`src/rtl/ldl_pend_sched_if.sv`:
```
// Request/consumer bus of the pending-event scheduler.
// The slave side is the scheduler; the master side is whoever drives requests and consumes indices.
interface ldl_pend_sched_if #(
    parameter int WIDTH = 4
) ();
    localparam int IW = (WIDTH > 1) ? $clog2(WIDTH) : 1;

    logic [WIDTH-1:0] req;
    logic [WIDTH-1:0] mask;
    logic             flush;
    logic             out_valid;
    logic [IW-1:0]    out_idx;
    logic             out_ready;
    logic [WIDTH-1:0] pend;
    logic [WIDTH-1:0] ovf;
    logic             ovf_clr;

    modport master (
        output req, mask, flush, out_ready, ovf_clr,
        input  out_valid, out_idx, pend, ovf
    );

    modport slave (
        input  req, mask, flush, out_ready, ovf_clr,
        output out_valid, out_idx, pend, ovf
    );
endinterface

```
`src/rtl/ldl_pend_sched.sv`:
```
// Sticky pending-event scheduler: latches request pulses, picks one eligible index per
// transfer (lowest-first or round-robin) and presents it on a registered valid/ready stage.
module ldl_pend_sched #(
    parameter int WIDTH = 4,
    parameter int RR    = 0
) (
    input  logic              clk,
    input  logic              rst,
    ldl_pend_sched_if.slave   bus
);
    localparam int               IW  = (WIDTH > 1) ? $clog2(WIDTH) : 1;
    localparam logic [WIDTH-1:0] ONE = WIDTH'(1);

    logic [WIDTH-1:0] pend_q, pend_d;
    logic [WIDTH-1:0] ovf_q, ovf_d;
    logic             vld_q, vld_d;
    logic [IW-1:0]    idx_q, idx_d;
    logic [IW-1:0]    ptr_q, ptr_d;

    logic [WIDTH-1:0] elig, clr_vec, ovf_set;
    logic [IW-1:0]    sel, sel_lo, sel_hi;
    logic             hit_hi, load;

    assign elig = pend_q & ~bus.mask;

    // Descending scan so the last hit is the lowest index; sel_hi only sees indices past ptr.
    always_comb begin
        sel_lo = '0;
        sel_hi = '0;
        hit_hi = 1'b0;
        for (int i = WIDTH-1; i >= 0; i--) begin
            if (elig[i]) sel_lo = i[IW-1:0];
            if (elig[i] && (i > int'(ptr_q))) begin
                sel_hi = i[IW-1:0];
                hit_hi = 1'b1;
            end
        end
        sel = ((RR != 0) && hit_hi) ? sel_hi : sel_lo;
    end

    always_comb begin
        load    = (|elig) && (!vld_q || bus.out_ready);
        clr_vec = (load && !bus.flush) ? (ONE << sel) : '0;

        // A request landing on a bit being served re-arms it rather than overflowing.
        pend_d  = bus.flush ? bus.req : ((pend_q & ~clr_vec) | bus.req);
        ovf_set = bus.flush ? '0 : (bus.req & pend_q & ~clr_vec);
        ovf_d   = ovf_set | (ovf_q & ~{WIDTH{bus.ovf_clr}});

        vld_d = vld_q;
        idx_d = idx_q;
        ptr_d = ptr_q;
        if (bus.flush) begin
            vld_d = 1'b0;
        end else if (load) begin
            vld_d = 1'b1;
            idx_d = sel;
            if (RR != 0) ptr_d = sel;
        end else if (vld_q && bus.out_ready) begin
            vld_d = 1'b0;
        end
    end

    always_ff @(posedge clk or posedge rst) begin
        if (rst) begin
            pend_q <= '0;
            ovf_q  <= '0;
            vld_q  <= 1'b0;
            idx_q  <= '0;
            ptr_q  <= IW'(WIDTH-1);
        end else begin
            pend_q <= pend_d;
            ovf_q  <= ovf_d;
            vld_q  <= vld_d;
            idx_q  <= idx_d;
            ptr_q  <= ptr_d;
        end
    end

    assign bus.pend      = pend_q;
    assign bus.ovf       = ovf_q;
    assign bus.out_valid = vld_q;
    assign bus.out_idx   = idx_q;
endmodule

```
`src/flat_wrapper.sv`:
```
// flat-port wrapper written by rule: the top's interface ports become plain ports
module ldl_pend_sched_flat 
#(
    parameter int WIDTH = 4,
    parameter int RR    = 0
)
  (clk, rst, bus_req, bus_mask, bus_flush, bus_out_ready, bus_ovf_clr, bus_out_valid, bus_out_idx, bus_pend, bus_ovf);
  ldl_pend_sched_if #(.WIDTH(WIDTH)) bus_i ();
  input  logic clk;
  input  logic rst;
  input wire logic [$bits(bus_i.req)-1:0] bus_req;
  input wire logic [$bits(bus_i.mask)-1:0] bus_mask;
  input wire logic [$bits(bus_i.flush)-1:0] bus_flush;
  input wire logic [$bits(bus_i.out_ready)-1:0] bus_out_ready;
  input wire logic [$bits(bus_i.ovf_clr)-1:0] bus_ovf_clr;
  output wire logic [$bits(bus_i.out_valid)-1:0] bus_out_valid;
  output wire logic [$bits(bus_i.out_idx)-1:0] bus_out_idx;
  output wire logic [$bits(bus_i.pend)-1:0] bus_pend;
  output wire logic [$bits(bus_i.ovf)-1:0] bus_ovf;
  assign bus_i.req = bus_req;
  assign bus_i.mask = bus_mask;
  assign bus_i.flush = bus_flush;
  assign bus_i.out_ready = bus_out_ready;
  assign bus_i.ovf_clr = bus_ovf_clr;
  assign bus_out_valid = bus_i.out_valid;
  assign bus_out_idx = bus_i.out_idx;
  assign bus_pend = bus_i.pend;
  assign bus_ovf = bus_i.ovf;
  ldl_pend_sched #(.WIDTH(WIDTH), .RR(RR)) u_core (.clk(clk), .rst(rst), .bus(bus_i));
endmodule
```
`config.mk`:
```
export PLATFORM = ihp-sg13g2
export DESIGN_NAME = ldl_pend_sched_flat
export DESIGN_NICKNAME = d
export VERILOG_FILES = /design/src/rtl/ldl_pend_sched_if.sv /design/src/rtl/ldl_pend_sched.sv /design/src/flat_wrapper.sv
export SDC_FILE = /design/constraint.sdc
export NUM_CORES = 1
export LEC_CHECK = 0
export BUFFER_PORTS_ARGS = -buffer_cell sg13g2_buf_2
export CELL_PAD_IN_SITES_DETAIL_PLACEMENT = 1
export CELL_PAD_IN_SITES_GLOBAL_PLACEMENT = 1
export CORE_AREA = 20 20 83 86
export CTS_CLUSTER_DIAMETER = 100
export CTS_CLUSTER_SIZE = 7
export DETAILED_ROUTE_END_ITERATION = 8
export DIE_AREA = 0 0 103 106
export GPL_ROUTABILITY_DRIVEN = 0
export PLACE_DENSITY = 0.69
export SYNTH_ARGS = -nofsm -noshare
export SYNTH_HDL_FRONTEND = slang
export SYNTH_SLANG_ARGS = --single-unit
```
`constraint.sdc`:
```
create_clock -name clk -period 0.8 [get_ports clk]
set_input_delay 0.04 -clock clk [delete_from_list [all_inputs] [get_ports clk]]
set_output_delay 0.04 -clock clk [all_outputs]
set_load 0.005 [all_outputs]
```
# Word-level counts from Yosys, hierarchy flattened
# Cells that the tools add are included.
[op_classes]
addsub = 0
n_eq_ne = 0
div = 0
shifts = 1
mul = 0
n_reduce_logical = 9
n_lt_le_gt_ge = 0
n_mux = 10
bitwise = 11
[ops]
columns = ["cell", "n"]
rows = [
  ["$and A4 B4 Y4", 5],
  ["$mux W4", 3],
  ["$not A4 Y4", 3],
  ["$mux W2", 4],
  ["$or A4 B4 Y4", 2],
  ["$reduce_or A4 Y1", 1],
  ["$shl A1 B2 Y4 const A", 1],
  ["$logic_and A1 B1 Y1", 3],
  ["$mux W1", 3],
  ["$reduce_bool A3 Y1", 1],
  ["$logic_not A1 Y1", 2],
  ["$reduce_and A2 Y1", 1],
  ["$logic_or A1 B1 Y1", 1],
  ["$not A1 Y1", 1],
]
[totals]
ram_bits = 0
latchBits = 0
in_bits = 13
reg_bits = 11
rom_bits = 0
mem_count = 0

# Logic depth before layout (Yosys ltp)
# Gate-level depths: netlist of the first run.
[logic_depth]
depth_word = 12
depth_mapped = 4
mapped_depth_nobuf = 4

# Least setup slack after synthesis of the first run
# Ideal clock, no wire load.
[synth_path]
path_kind = "register to register"
start = "register u_core.pend_q[0], in the netlist u_core.bus.pend[0]"
end = "register u_core.pend_q[3], in the netlist u_core.bus.pend[3]"
arrival_ps = 613
slack_ps = 68
setup_ps = 119
n_path_buf = 0
path_stages_with_launch = 5
cell_sequence = "dfrbpq_1 nor2b_2 nor3_2 nand3b_1 a21o_1"
[synth_between]
elab_chain_cells = 9
elab_cells_between_ends = 11
cone_classes = "1 x shift; 3 x mux; 4 x bitwise; 3 x reduce/logical"
[synth_lines]
columns = ["item", "line", "text"]
rows = [
  ["start: declaration", "ldl_pend_sched.sv:14", "logic [WIDTH-1:0] pend_q, pend_d;"],
  ["start signal: assignment", "ldl_pend_sched.sv:72", "pend_q <= pend_d;"],
  ["$and A4 B4 Y4 (*)", "ldl_pend_sched.sv:24", "assign elig = pend_q & ~bus.mask;"],
  ["$reduce_or A4 Y1", "ldl_pend_sched.sv:42", "load = (|elig) && (!vld_q || bus.out_ready);"],
  ["$logic_and A1 B1 Y1", "ldl_pend_sched.sv:42", ""],
  ["$logic_and A1 B1 Y1", "ldl_pend_sched.sv:43", "clr_vec = (load && !bus.flush) ? (ONE << sel) : '0;"],
  ["$mux W4 (*)", "ldl_pend_sched.sv:43", ""],
  ["$not A4 Y4 (*)", "ldl_pend_sched.sv:46", "pend_d = bus.flush ? bus.req : ((pend_q & ~clr_vec) | bus.req);"],
  ["$and A4 B4 Y4 (*)", "ldl_pend_sched.sv:46", ""],
  ["$or A4 B4 Y4 (*)", "ldl_pend_sched.sv:46", ""],
  ["$mux W4 (*)", "ldl_pend_sched.sv:46", ""],
  ["net u_core.pend_d[3]", "ldl_pend_sched.sv:14", ""],
]
# The timed path passes the listed nets; every way through them passes the cells marked *.
# A chain may end at the register's enable or synchronous reset.

# Worst setup path after layout of the first run
[layout_path]
start = "register u_core.pend_q[1], in the netlist u_core.bus.pend[1]"
end = "register u_core.ovf_q[3], in the netlist u_core.bus.ovf[3]"
[layout_between]
elab_chain_cells = 9
elab_cells_between_ends = 12
cone_classes = "1 x shift; 4 x mux; 4 x bitwise; 3 x reduce/logical"
[layout_lines]
columns = ["item", "line", "text"]
rows = [
  ["$and A4 B4 Y4 (*)", "ldl_pend_sched.sv:24", ""],
  ["$mux W2 or $reduce_or A4 Y1 (tied branches)", "ldl_pend_sched.sv:32, ldl_pend_sched.sv:42", ""],
  ["$mux W2 or $logic_and A1 B1 Y1 (tied branches)", "ldl_pend_sched.sv:32, ldl_pend_sched.sv:42", ""],
  ["$shl A1 B2 Y4 or $logic_and A1 B1 Y1 (tied branches)", "ldl_pend_sched.sv:43", ""],
  ["$mux W4 (*)", "ldl_pend_sched.sv:43", ""],
  ["$not A4 Y4 (*)", "ldl_pend_sched.sv:47", "ovf_set = bus.flush ? '0 : (bus.req & pend_q & ~clr_vec);"],
  ["$and A4 B4 Y4 (*)", "ldl_pend_sched.sv:47", ""],
  ["$mux W4 (*)", "ldl_pend_sched.sv:47", ""],
  ["$or A4 B4 Y4 (*)", "ldl_pend_sched.sv:48", "ovf_d = ovf_set | (ovf_q & ~{WIDTH{bus.ovf_clr}});"],
  ["net u_core.ovf_d[3]", "ldl_pend_sched.sv:15", "logic [WIDTH-1:0] ovf_q, ovf_d;"],
  ["end signal: assignment", "ldl_pend_sched.sv:73", "ovf_q <= ovf_d;"],
  ["end: declaration", "ldl_pend_sched.sv:15", ""],
]
# Marks and branches as above.

==> results of run 1 <==
==> stage by stage <==
step                      total power, W  hold slack, ps  setup TNS (ps)  cells  instance area [um^2]
final                            0.00119            34.8               0     88                  1240
after global routing             0.00124            31.6            -128     88                  1240
after CTS                        0.00119            33.1               0     85                  1220
after detailed placement        0.000996             215               0     79                  1160
after global placement          0.000993             209               0     79                  1160
after floorplan                 0.000904            92.7               0     54                   938
==> layer usage <==
metal	global-route usage	part of all wire	vias up
Metal1	-	-	251
Metal2	0.0667	0.51	195
Metal3	0.0497	0.48	6
Metal5	0	0	-
Metal4	0	0.0080	0
==> kinds of logic (layout without fill, tap and decap cells) <==
logic type,Yosys count,count (layout),share of synthesized area
AO/OA/AOI/OAI,13,13,0.143
AND/OR/NAND/NOR,23,23,0.242
buffers and inverters,7,41,0.0406
flip-flops,11,11,0.574
==> worst register-to-register path: stages (launching register included) <==
cell      delay (ps)
dfrbpq_1         190
nor2b_2          100
nor3_2           130
nand3b_1         140
a21o_1           130
==> timing repair <==
action	CTS	global route
gates cloned	0	0
pin swaps	3	3
setup buffers	2	3
endpoints found under the setup margin	3	5
gates resized for setup	1	0
==> worst max-delay path by stage <==
stage | end | start
4_1_cts | u_core.bus.ovf[3] | u_core.bus.out_valid
6_report | u_core.bus.ovf[3] | u_core.bus.pend[1]
3_3_place_gp | u_core.bus.ovf[3] | u_core.bus.out_valid
5_1_grt | u_core.bus.pend[3] | u_core.bus.pend[1]
2_1_floorplan | u_core.bus.pend[3] | u_core.bus.pend[0]
3_5_place_dp | u_core.bus.ovf[1] | u_core.bus.out_valid
==> power groups by stage <==
stage / sequential, W / clock, W / combinational (W)
finish: 0.000809 / 0.000198 / 0.000179
global route: 0.000812 / 0.000224 / 0.000201
CTS: 0.000810 / 0.000205 / 0.000179
detailed placement: 0.000824 / 0 / 0.000172
global placement: 0.000822 / 0 / 0.000172
floorplan: 0.000823 / 0 / 0.0000810
==> layout make-up <==
cell class                 instances  area (um^2)  area share
sequential                        11          539       0.435
multi-input combinational         36          368       0.297
timing repair buffer              30          261       0.211
inverter                           7         38.1      0.0307
clock buffer                       3         27.2      0.0220
clock inverter                     1         5.44     0.00439
==> state kept, by name (all words and copies together) (netlist names) <==
register	count
u_core.bus.out_idx	2
u_core.bus.out_valid	1
u_core.bus.ovf	4
u_core.bus.pend	4
==> placed cells by master, fill, tap and decap left out <==
master    netlist  routed
a21oi_1         4       4
nand2_1         1       1
or2_1           2       2
buf_2           0      27
nor3_2          1       2
nor3_1          2       1
nor2b_2         3       3
or2_2           2       2
and2_1          1       1
nor2b_1         4       4
a22oi_1         1       1
buf_1           0       6
dfrbpq_1       11      11
nor2_1          3       3
nand3b_1        1       1
o21ai_1         4       4
a21o_1          4       4
nand2b_1        3       3
inv_1           7       8
==> summary by stage, run 1 <==
Floorplanning
The effective utilization at floorplan is 0.249. The floorplan step set the die width to 103 um. The vertical extent of the die is 106 um. The well tap count is 0. The die covers 0.0109 mm^2. The area of the core is 0.00377 mm^2.

The number of top-level pins is 24. The initialized floorplan defines 16 standard-cell rows.

GRT
The number of antenna violations at the first check in global routing was 0. The all-layer global routing usage is 0.0285. The first global-routing pass estimated 3180 um of wire. Global routing finished with a remaining overflow of 0. Entering global routing, the biggest net connects 8 pins. The number of global-route vias before repair was 505.

STA
The final hold violation count is 0. The number of max-fanout violations in the final report is 0. The max-slew violation total from the final report is 0.

The final clock period utilization by the worst path is 0.991. Setup violations remaining at the end of the flow were counted as 0. The worst slew margin relative to its limit is 0.924. After layout, the minimum clock period comes to 793 ps. Between clock sinks in the finished design, the worst skew comes to 5.98 ps.

Setup repair after global routing could not meet its margin everywhere. The maximum frequency from static timing analysis is 1.26 GHz. The final critical-path setup slack is 7.33 ps. For the pin with the worst max-slew slack, the measured transition is 190 ps.

Logic synthesis
The number of register bits inferred by synthesis is 11. In the post-synthesis netlist, the biggest area contributors are dfrbpq_1, a21o_1, inv_1. The share of synthesized area in the top cell type comes to 0.574. The cell taking the most area after synthesis is dfrbpq_1. For this run, the number of Yosys warnings is 1. The most frequent cell after synthesis is dfrbpq_1. In this run the mean area of a mapped cell was 17.4 um^2.

The count of unique library cells instantiated by Yosys is 17. Counting every instance in the synthesized netlist gives 54. The share of the Yosys chip area taken by registers is 0.574. In the synthesized netlist the dominant register cell turns out to be dfrbpq_1. The cell area after technology mapping is 938 um^2. The number of nets in the synthesized netlist is 67. The commonest cells after synthesis are dfrbpq_1, inv_1.

Pwr
The part of the power in the clock network is 0.167. In this run the static leakage power is 157 nW. The combinational group share of total power is 0.151. The ratio of total power to cell area is 958 mW/mm^2. The peak supply drop is 6.49 mV.

The sequential share of power is 0.682. The internal power of the cells totals 0.000971 W. Of the total power, the share spent switching nets is 0.181. The reported net switching power is 0.000215 W.

Route
After detailed routing, the number of remaining DRC violations is 0. After detailed routing, the wire length on Metal2 is 1090 um. The routed length on Metal4 is 17 um.

Dividing the detail-routed wire length by the instance count gives 24.3 um. The total wirelength of the detailed-routed design is 2140 um. The first detailed-routing pass took 3 iterations.

The routed length on Metal3 is 1030 um. After the first detailed-routing iteration, the DRC count stood at 16. Once detail routing completed, the nets flagged for antenna violations numbered 0. The vias per cell is 5.14. The via count is 452.

Min path
The end of the worst hold path is u_core.bus.out_valid. Along the worst hold path, the cell count comes to 2. The beginning of the worst hold path is bus_flush.

The tightest min-delay check is of the primary input to register type.

Cells and area
In the final layout, the share of cells above drive strength 1 is 0.386. The final core utilization is 0.328. Compared with the post-synthesis result, the final layout area differs by 32.1%. 0 antenna diodes ended up in the layout.

The fill cell instance count of the final layout is 278. The final net count is 102.

Worst setup path
The launch instance of the worst register-to-register path is u_core.bus.pend[1]. On the critical path, the stage with the largest delay is an instance of dfrbpq_1. The capture instance of the worst register-to-register path is u_core.bus.ovf[3]. The critical path contains buffers and inverters numbering 0 combined. The critical-path maximum fanout is 4.

The capturing element type of the critical path is a register. Broken down by cell family, the worst path's largest delay share belongs to simple AND/OR/NAND/NOR gates. The register-to-register path setup slack is 7 ps.

On the worst path, the slowest cell contributes a delay of 190 ps. The length in cells of the worst reg-to-reg path is 4. The startpoint class of the critical path is a register.

The instance count on the critical path is 4. The worst setup path is of the register to register kind. The required time at the worst-slack endpoint is 860 ps.

For the worst setup path, the data arrival time is 850 ps. Walking the worst path, the cells encountered are nor2b_2 > nor3_2 > nand3b_1 > a21o_1.

Clock network
Clock-pin slew was measured on the worst setup and hold paths at 70 ps. The number of buffers inserted for hold repair after clock tree synthesis is 0. Clock tree synthesis inserted a total of 3 buffers. The clock sink count is 11. The insertion delay of the later-clocked pin in the worst-skew pair is 170 ps. The clock passes through at most 2 buffers. The cell sitting at the root of the clock tree is a buf_2. TritonCTS built the clock tree.

CTS built an H-tree with a depth of 1.

Job
Max-cap violations in this run came to 0.

Run status
The flow ran to the end, and the final reports show no timing, DRC or antenna violations.

Placed design
The placed wire-length estimate after detailed placement is 1760 um. Port buffering added 23 buffers. The pre-CTS worst setup slack is 10.3 ps.
No activity file was read; power rests on OpenSTA's default activity.
==> inputs of run 2 (changes only) <==
Settings changed: CORE_AREA 20 20 83 86 to 18 18 81 84, DIE_AREA 0 0 103 106 to 0 0 99 102, PLACE_DENSITY 0.69 to 0.67.
Clock period 0.8 ns to 1 ns, I/O delays scaled along.
==> run 2 against run 1 <==
  * Total power is 21% lower
  * Cell count down 6.8%
  * Clock power decreased by 18%
  * Cell area decreased by 4.2%
  * Critical path depth did not move
  * Setup slack gained 170 ps
  * Sequential power decreased by 20%
  * Sequential share of layout area grew 1.9 points
  * Largest power group unchanged
==> summary by stage, run 2 (synthesis results as in run 1) <==
Floorplanning
The effective utilization at floorplan came to 0.234 (-0.0146). The die span in x is 99 um (-3.9%). The area of the core came to 0.00401 mm^2 (+6.2%). The number of core rows is 17 (+1).

The well tap count was 0 (unchanged). The number of top-level pins was 24 (unchanged). The area of the die is 0.0101 mm^2 (-7.5%). The vertical extent of the die is 102 um (-3.8%).

Job
The max capacitance violation total is 0 (unchanged).

Placed design
The number of buffers added on ports is 23 (unchanged). The instance area after placement came to 0.00115 mm^2 (-0.78%).

Clock network
The total clock buffers created by CTS is 3 (unchanged). The clock tree buffer depth is 2 (unchanged). The number of buffers inserted for hold repair after clock tree synthesis was 0 (unchanged). The clock edge transition at the registers on the reported setup and hold paths came to 70 ps (about the same).

The insertion delay of the later-clocked pin in the worst-skew pair is 170 ps (about the same). The TritonCTS clock tree is built. The clock sink count is 11 (unchanged). The maximum level of the CTS H-tree is 1 (unchanged). The quantity of gates resized following cts is 0 (-1). The number of buffers inserted to repair setup after CTS is 0 (-2). In this run the clock root is driven by a buf_2.

Cells and area
The final net count is 96 (-5.9%). The most common cell after layout, fill and taps aside is buf_2. The layout cell share with drive strength beyond 1 was 0.390 (+0.00388). The total inserted antenna cells is 0 (unchanged). The final design area excluding fillers is 0.00119 mm^2 (-4.2%). The post-synthesis to final-layout area growth is 26.5%.

In the layout the commonest cells are buf_2, dfrbpq_1, inv_1.

Worst setup path
The startpoint class of the critical path is a register. The kind of critical path is register to register. The required time at the worst-slack endpoint was 1060 ps (+200 ps).

The signal on the critical path passes through nor2b_2 > nor3_2 > nand3b_1 > a21o_1. The capture instance of the worst register-to-register path is u_core.bus.pend[3]. The capturing element type of the critical path is a register. The register-to-register path setup slack is 180 ps (+170 ps). The length in cells of the worst reg-to-reg path came to 4 (unchanged). The launch instance of the worst register-to-register path is u_core.bus.pend[0]. The library cell contributing the largest single delay on the critical path is dfrbpq_1. The critical path's largest stage delay is 200 ps (about the same). The arrival time at the worst endpoint was 880 ps (+30 ps). The critical-path maximum fanout is 4 (unchanged).

Pwr
The ratio of total power to cell area is 794 mW/mm^2 (-17%). The peak supply drop was 2.43 mV (-63%). The static leakage is 174 nW (+11%).

STA
The final hold violation count is 0 (unchanged). The number of max-fanout violations in the final report came to 0 (unchanged). Setup repair after global routing left no endpoint under its margin. The shortest period the worst path allows was 819 ps (+26.0 ps).

The max-slew violation total from the final report was 0 (unchanged). The final count of negative-setup-slack endpoints is 0 (unchanged). The maximum frequency from static timing analysis is 1.22 GHz (-3.2%). The worst-margin pin slew was 168 ps (-22.0 ps). The final clock period utilization by the worst path is 0.819 (-0.172). The clock skew came to 5.31 ps (-0.672 ps). The worst slew margin relative to its limit came to 0.933 (+0.00877). The setup total negative slack is 0 ps (unchanged).

Route
The number of detailed-route iterations in the first pass is 3 (unchanged). The first-iteration detailed-routing DRC count is 10 (-6). The vias per cell is 5.22 (+1.6%). The post-detailed-route count of antenna-violating nets is 0 (unchanged). The post-detailed-route wirelength per cell is 24.8 um (+2.0%).

The total wirelength of the detailed-routed design is 2030 um (-4.9%). The via count is 428 (-5.3%). The count of unresolved DRC violations after routing was 0 (unchanged).

Min path
The worst hold path belongs to the class primary input to register. The worst hold path depth is 3 (+1). The beginning of the worst hold path is bus_req[0]. The end of the worst hold path is u_core.bus.pend[0].

Run status
The flow ran to the end, and the final reports show no timing, DRC or antenna violations.

GRT
The number of antenna violations at the first check in global routing is 0 (unchanged). The overflow left after global routing is 0 (unchanged). The number of global-route vias before repair is 503 (-0.40%). The first-pass GRT wire length is 3130 um (-1.4%). The largest net degree at the start of global routing is 7 (-1). The all-layer global routing usage is 0.0304 (+0.00184).
-- run 2: final cells by class --
class                      count  area [um^2]
sequential                    11          539
fill                         299         2820
multi-input combinational     36          361
clock inverter                 1         5.44
timing repair buffer          24          216
inverter                       7         38.1
clock buffer                   3         27.2
-- run 2: stage by stage --
stage          total power, W  worst slack (ps)  std cells   util  hold WS (ps)
3_3_place_gp         0.000792               233         78  0.288           220
6_report             0.000942               181         82  0.296          42.9
4_1_cts              0.000952               176         82  0.296          40.1
5_1_grt              0.000982              86.0         82  0.296          34.4
2_1_floorplan        0.000723               268         54      -           103
3_5_place_dp         0.000794               216         78  0.288           221
-- run 2: power breakdown --
part | switching [W] | internal, W
Clock | 0.0000986 | 0.0000632
Sequential | 0.0000142 | 0.000634
Combinational | 0.0000579 | 0.0000736
-- run 2: critical path: cells and delay by family, from the launching register on --
kind / cells / cell delay [ps]
AND/OR/NAND/NOR: 3 / 370
flip-flops: 1 / 200
AO/OA/AOI/OAI: 1 / 140
-- run 2: worst max path at each step --
stage,startpoint,endpoint,slack [ps],depth (start not counted)
final,u_core.bus.pend[0],u_core.bus.pend[3],180,4
after global routing,u_core.bus.pend[0],u_core.bus.pend[3],90,4
after CTS,u_core.bus.pend[0],u_core.bus.pend[3],180,4
after detailed placement,u_core.bus.pend[0],u_core.bus.pend[3],220,4
after global placement,u_core.bus.pend[0],u_core.bus.ovf[3],230,4
after floorplan,u_core.bus.pend[0],u_core.bus.pend[3],270,4
-- run 2: per-layer routing --
layer | wire length [um] | up-vias | track usage
Metal5 | 0 | - | 0
Metal4 | 3 | 0 | 0
Metal3 | 973 | 2 | 0.0524
Metal2 | 1060 | 185 | 0.0705
Metal1 | - | 241 | -
==> inputs of run 3 (changes only) <==
Clock period 1 ns to 0.8 ns, I/O delays scaled along.
==> run 3 against run 2 <==
  * The flow now finishes with violations (negative setup slack)
  * Count of clock-buffer cells in the layout did not move
  * First-iteration DRC count rose by 100%
  * Sequential power rose by 25%
  * Register-to-register slack got worse by 200 ps
  * Critical path depth rose by 2
  * Cell count rose by 15%
  * Highest routed layer is now Metal3
==> summary by stage, run 3 (synthesis results as in run 1) <==
Run status
The run finished, with violations left. The final reports fail on negative setup slack.

STA
The max-slew violation total from the final report is 0 (unchanged). The worst slew margin relative to its limit was 0.924 (-0.00941). The final clock period utilization by the worst path came to 1.03 (+0.209). The clock skew is 1.08 ps (-4.23 ps). The tightest hold margin is 35.6 ps (-7.32 ps). The final critical-path setup slack is -21.8 ps (-203 ps). The worst-margin pin slew is 191 ps (+23.6 ps). The final hold violation count was 0 (unchanged). The number of max-fanout violations in the final report came to 0 (unchanged). The final count of negative-setup-slack endpoints was 2 (+2).

The maximum frequency from static timing analysis is 1.22 GHz (-0.38%). The shortest period the worst path allows is 822 ps (+3.09 ps). Setup repair after global routing could not meet its margin everywhere.

Route
The count of unresolved DRC violations after routing is 0 (unchanged). The total wirelength of the detailed-routed design is 2290 um (+13%). The number of detailed-route iterations in the first pass is 4 (+1).

The post-detailed-route count of antenna-violating nets is 0 (unchanged). The via count is 466 (+8.9%). The vias per cell is 4.96 (-5.0%). The first-iteration detailed-routing DRC count was 20 (+10). The post-detailed-route wirelength per cell is 24.4 um (-1.7%).

Min path
The beginning of the worst hold path is bus_req[3]. The worst hold path depth came to 2 (-1). The class of the tightest hold or removal check is primary input to register.

Floorplanning
The number of core rows came to 17 (unchanged). The vertical extent of the die is 102 um (unchanged). The number of top-level pins is 24 (unchanged). The die span in x came to 99 um (unchanged). The effective utilization at floorplan was 0.234 (unchanged). The area of the die is 0.0101 mm^2 (unchanged). The area of the core was 0.00401 mm^2 (unchanged). The well tap count is 0 (unchanged).

Clock network
In this run the clock root is driven by a buf_2. The clock sink count is 11 (unchanged). The clock tree buffer depth was 2 (unchanged). The insertion delay of the later-clocked pin in the worst-skew pair is 160 ps (about the same). The number of buffers inserted for hold repair after clock tree synthesis is 0 (unchanged). The clock edge transition at the registers on the reported setup and hold paths came to 70 ps (about the same). The maximum level of the CTS H-tree came to 1 (unchanged). The TritonCTS clock tree is built.

The total clock buffers created by CTS is 3 (unchanged).

Cells and area
The most common cell after layout, fill and taps aside is buf_2. Leaving out fill and tap cells, the most frequent cells in the layout are buf_2, buf_1, dfrbpq_1, inv_1. The total inserted antenna cells is 0 (unchanged). The final net count was 108 (+13%). The post-synthesis to final-layout area growth is 40.6%. The layout cell share with drive strength beyond 1 is 0.426 (+0.0353). The final core utilization is 0.329 (+0.0330).

Worst setup path
The worst setup path is launched from a register. The worst setup path is of the register to register kind. The register-to-register path setup slack is -20 ps (-200 ps). The length in cells of the worst reg-to-reg path is 6 (+2).

The capture point of the critical path is u_core.bus.ovf[0]. The critical-path maximum fanout is 2 (-2). The required time at the worst-slack endpoint is 830 ps (-230 ps).

The capturing element type of the critical path is a register. The capture instance of the worst register-to-register path is u_core.bus.ovf[0]. The startpoint identified for the worst register-to-register timing path is u_core.bus.pend[0]. The most critical setup path has its startpoint at u_core.bus.pend[0].

The arrival time at the worst endpoint is 850 ps (-30 ps).

Placed design
The number of buffers added on ports is 23 (unchanged). After legalization and detailed placement, the total HPWL measured 1800 um.

GRT
The largest net degree at the start of global routing came to 7 (unchanged). The number of antenna violations at the first check in global routing was 0 (unchanged). The Metal4 track demand over resource is 0 (unchanged).

The all-layer global routing usage is 0.0332 (+0.00282). The routing usage on Metal2 is 0.0790 (+0.00846). The overflow left after global routing is 0 (unchanged). The first-pass GRT wire length was 3440 um (+9.9%).

The Metal3 track utilization from global routing is 0.0557 (+0.00334). The number of global-route vias before repair is 501 (-0.40%). After global routing, the most crowded layer is Metal2.

Pwr
The peak supply drop is 5.41 mV (+120%). The ratio of total power to cell area is 915 mW/mm^2 (+15%). The static leakage came to 166 nW (-5.1%).

Job
The max capacitance violation total is 0 (unchanged).
==> run 3: timing repair <==
action                                  in CTS  in global routing
gates resized for setup                      1                  5
pin swaps                                    3                  6
cloned                                       0                  0
setup buffers                                2                  9
endpoints found under the setup margin       3                  6
endpoints found under the hold margin        0                  0
==> run 3: critical path, cell delays in order (launching register included) <==
cell	delay, ps
dfrbpq_1	190
buf_1	70
buf_1	60
buf_1	70
nor2b_1	100
o21ai_1	90
o21ai_1	110
==> run 3: cell type report <==
class	instances	area, um^2
fill	306	2690
sequential	11	543
multi-input combinational	36	385
timing repair buffer	36	321
inverter	7	38.1
clock buffer	3	27.2
clock inverter	1	5.44
==> run 3: worst min-delay path by stage <==
| stage | slack, ps | end |
|---|---|---|
| after floorplan | 90 | u_core.bus.out_valid |
| after global placement | 210 | u_core.bus.pend[3] |
| after detailed placement | 210 | u_core.bus.pend[3] |
| after CTS | 30 | u_core.bus.pend[3] |
| after global routing | 20 | u_core.bus.pend[3] |
| final | 40 | u_core.bus.pend[3] |
==> run 3: layer usage <==
metal   up-vias  wire length, um  part of all wire
Metal1      263                -                 -
Metal2      203             1250              0.55
Metal3        0             1040              0.45
Metal4        0                0                 0
Metal5        -                0                 0
==> run 3: stage by stage <==
stage,std cells,setup TNS (ps),setup WS [ps],power (W),instance area [um^2]
3_5_place_dp,79,0,8.58,0.00100,1180
4_1_cts,85,0,2.43,0.00120,1230
5_1_grt,94,-553,-109,0.00127,1320
2_1_floorplan,54,0,68.1,0.000904,938
3_3_place_gp,79,0,38.8,0.000996,1180
6_report,94,-29.5,-21.8,0.00121,1320
==> run 3: report_power, final <==
group / internal [W] / switching, W
Sequential: 0.000796 / 0.0000170
Combinational: 0.000112 / 0.0000880
Clock: 0.0000788 / 0.000116
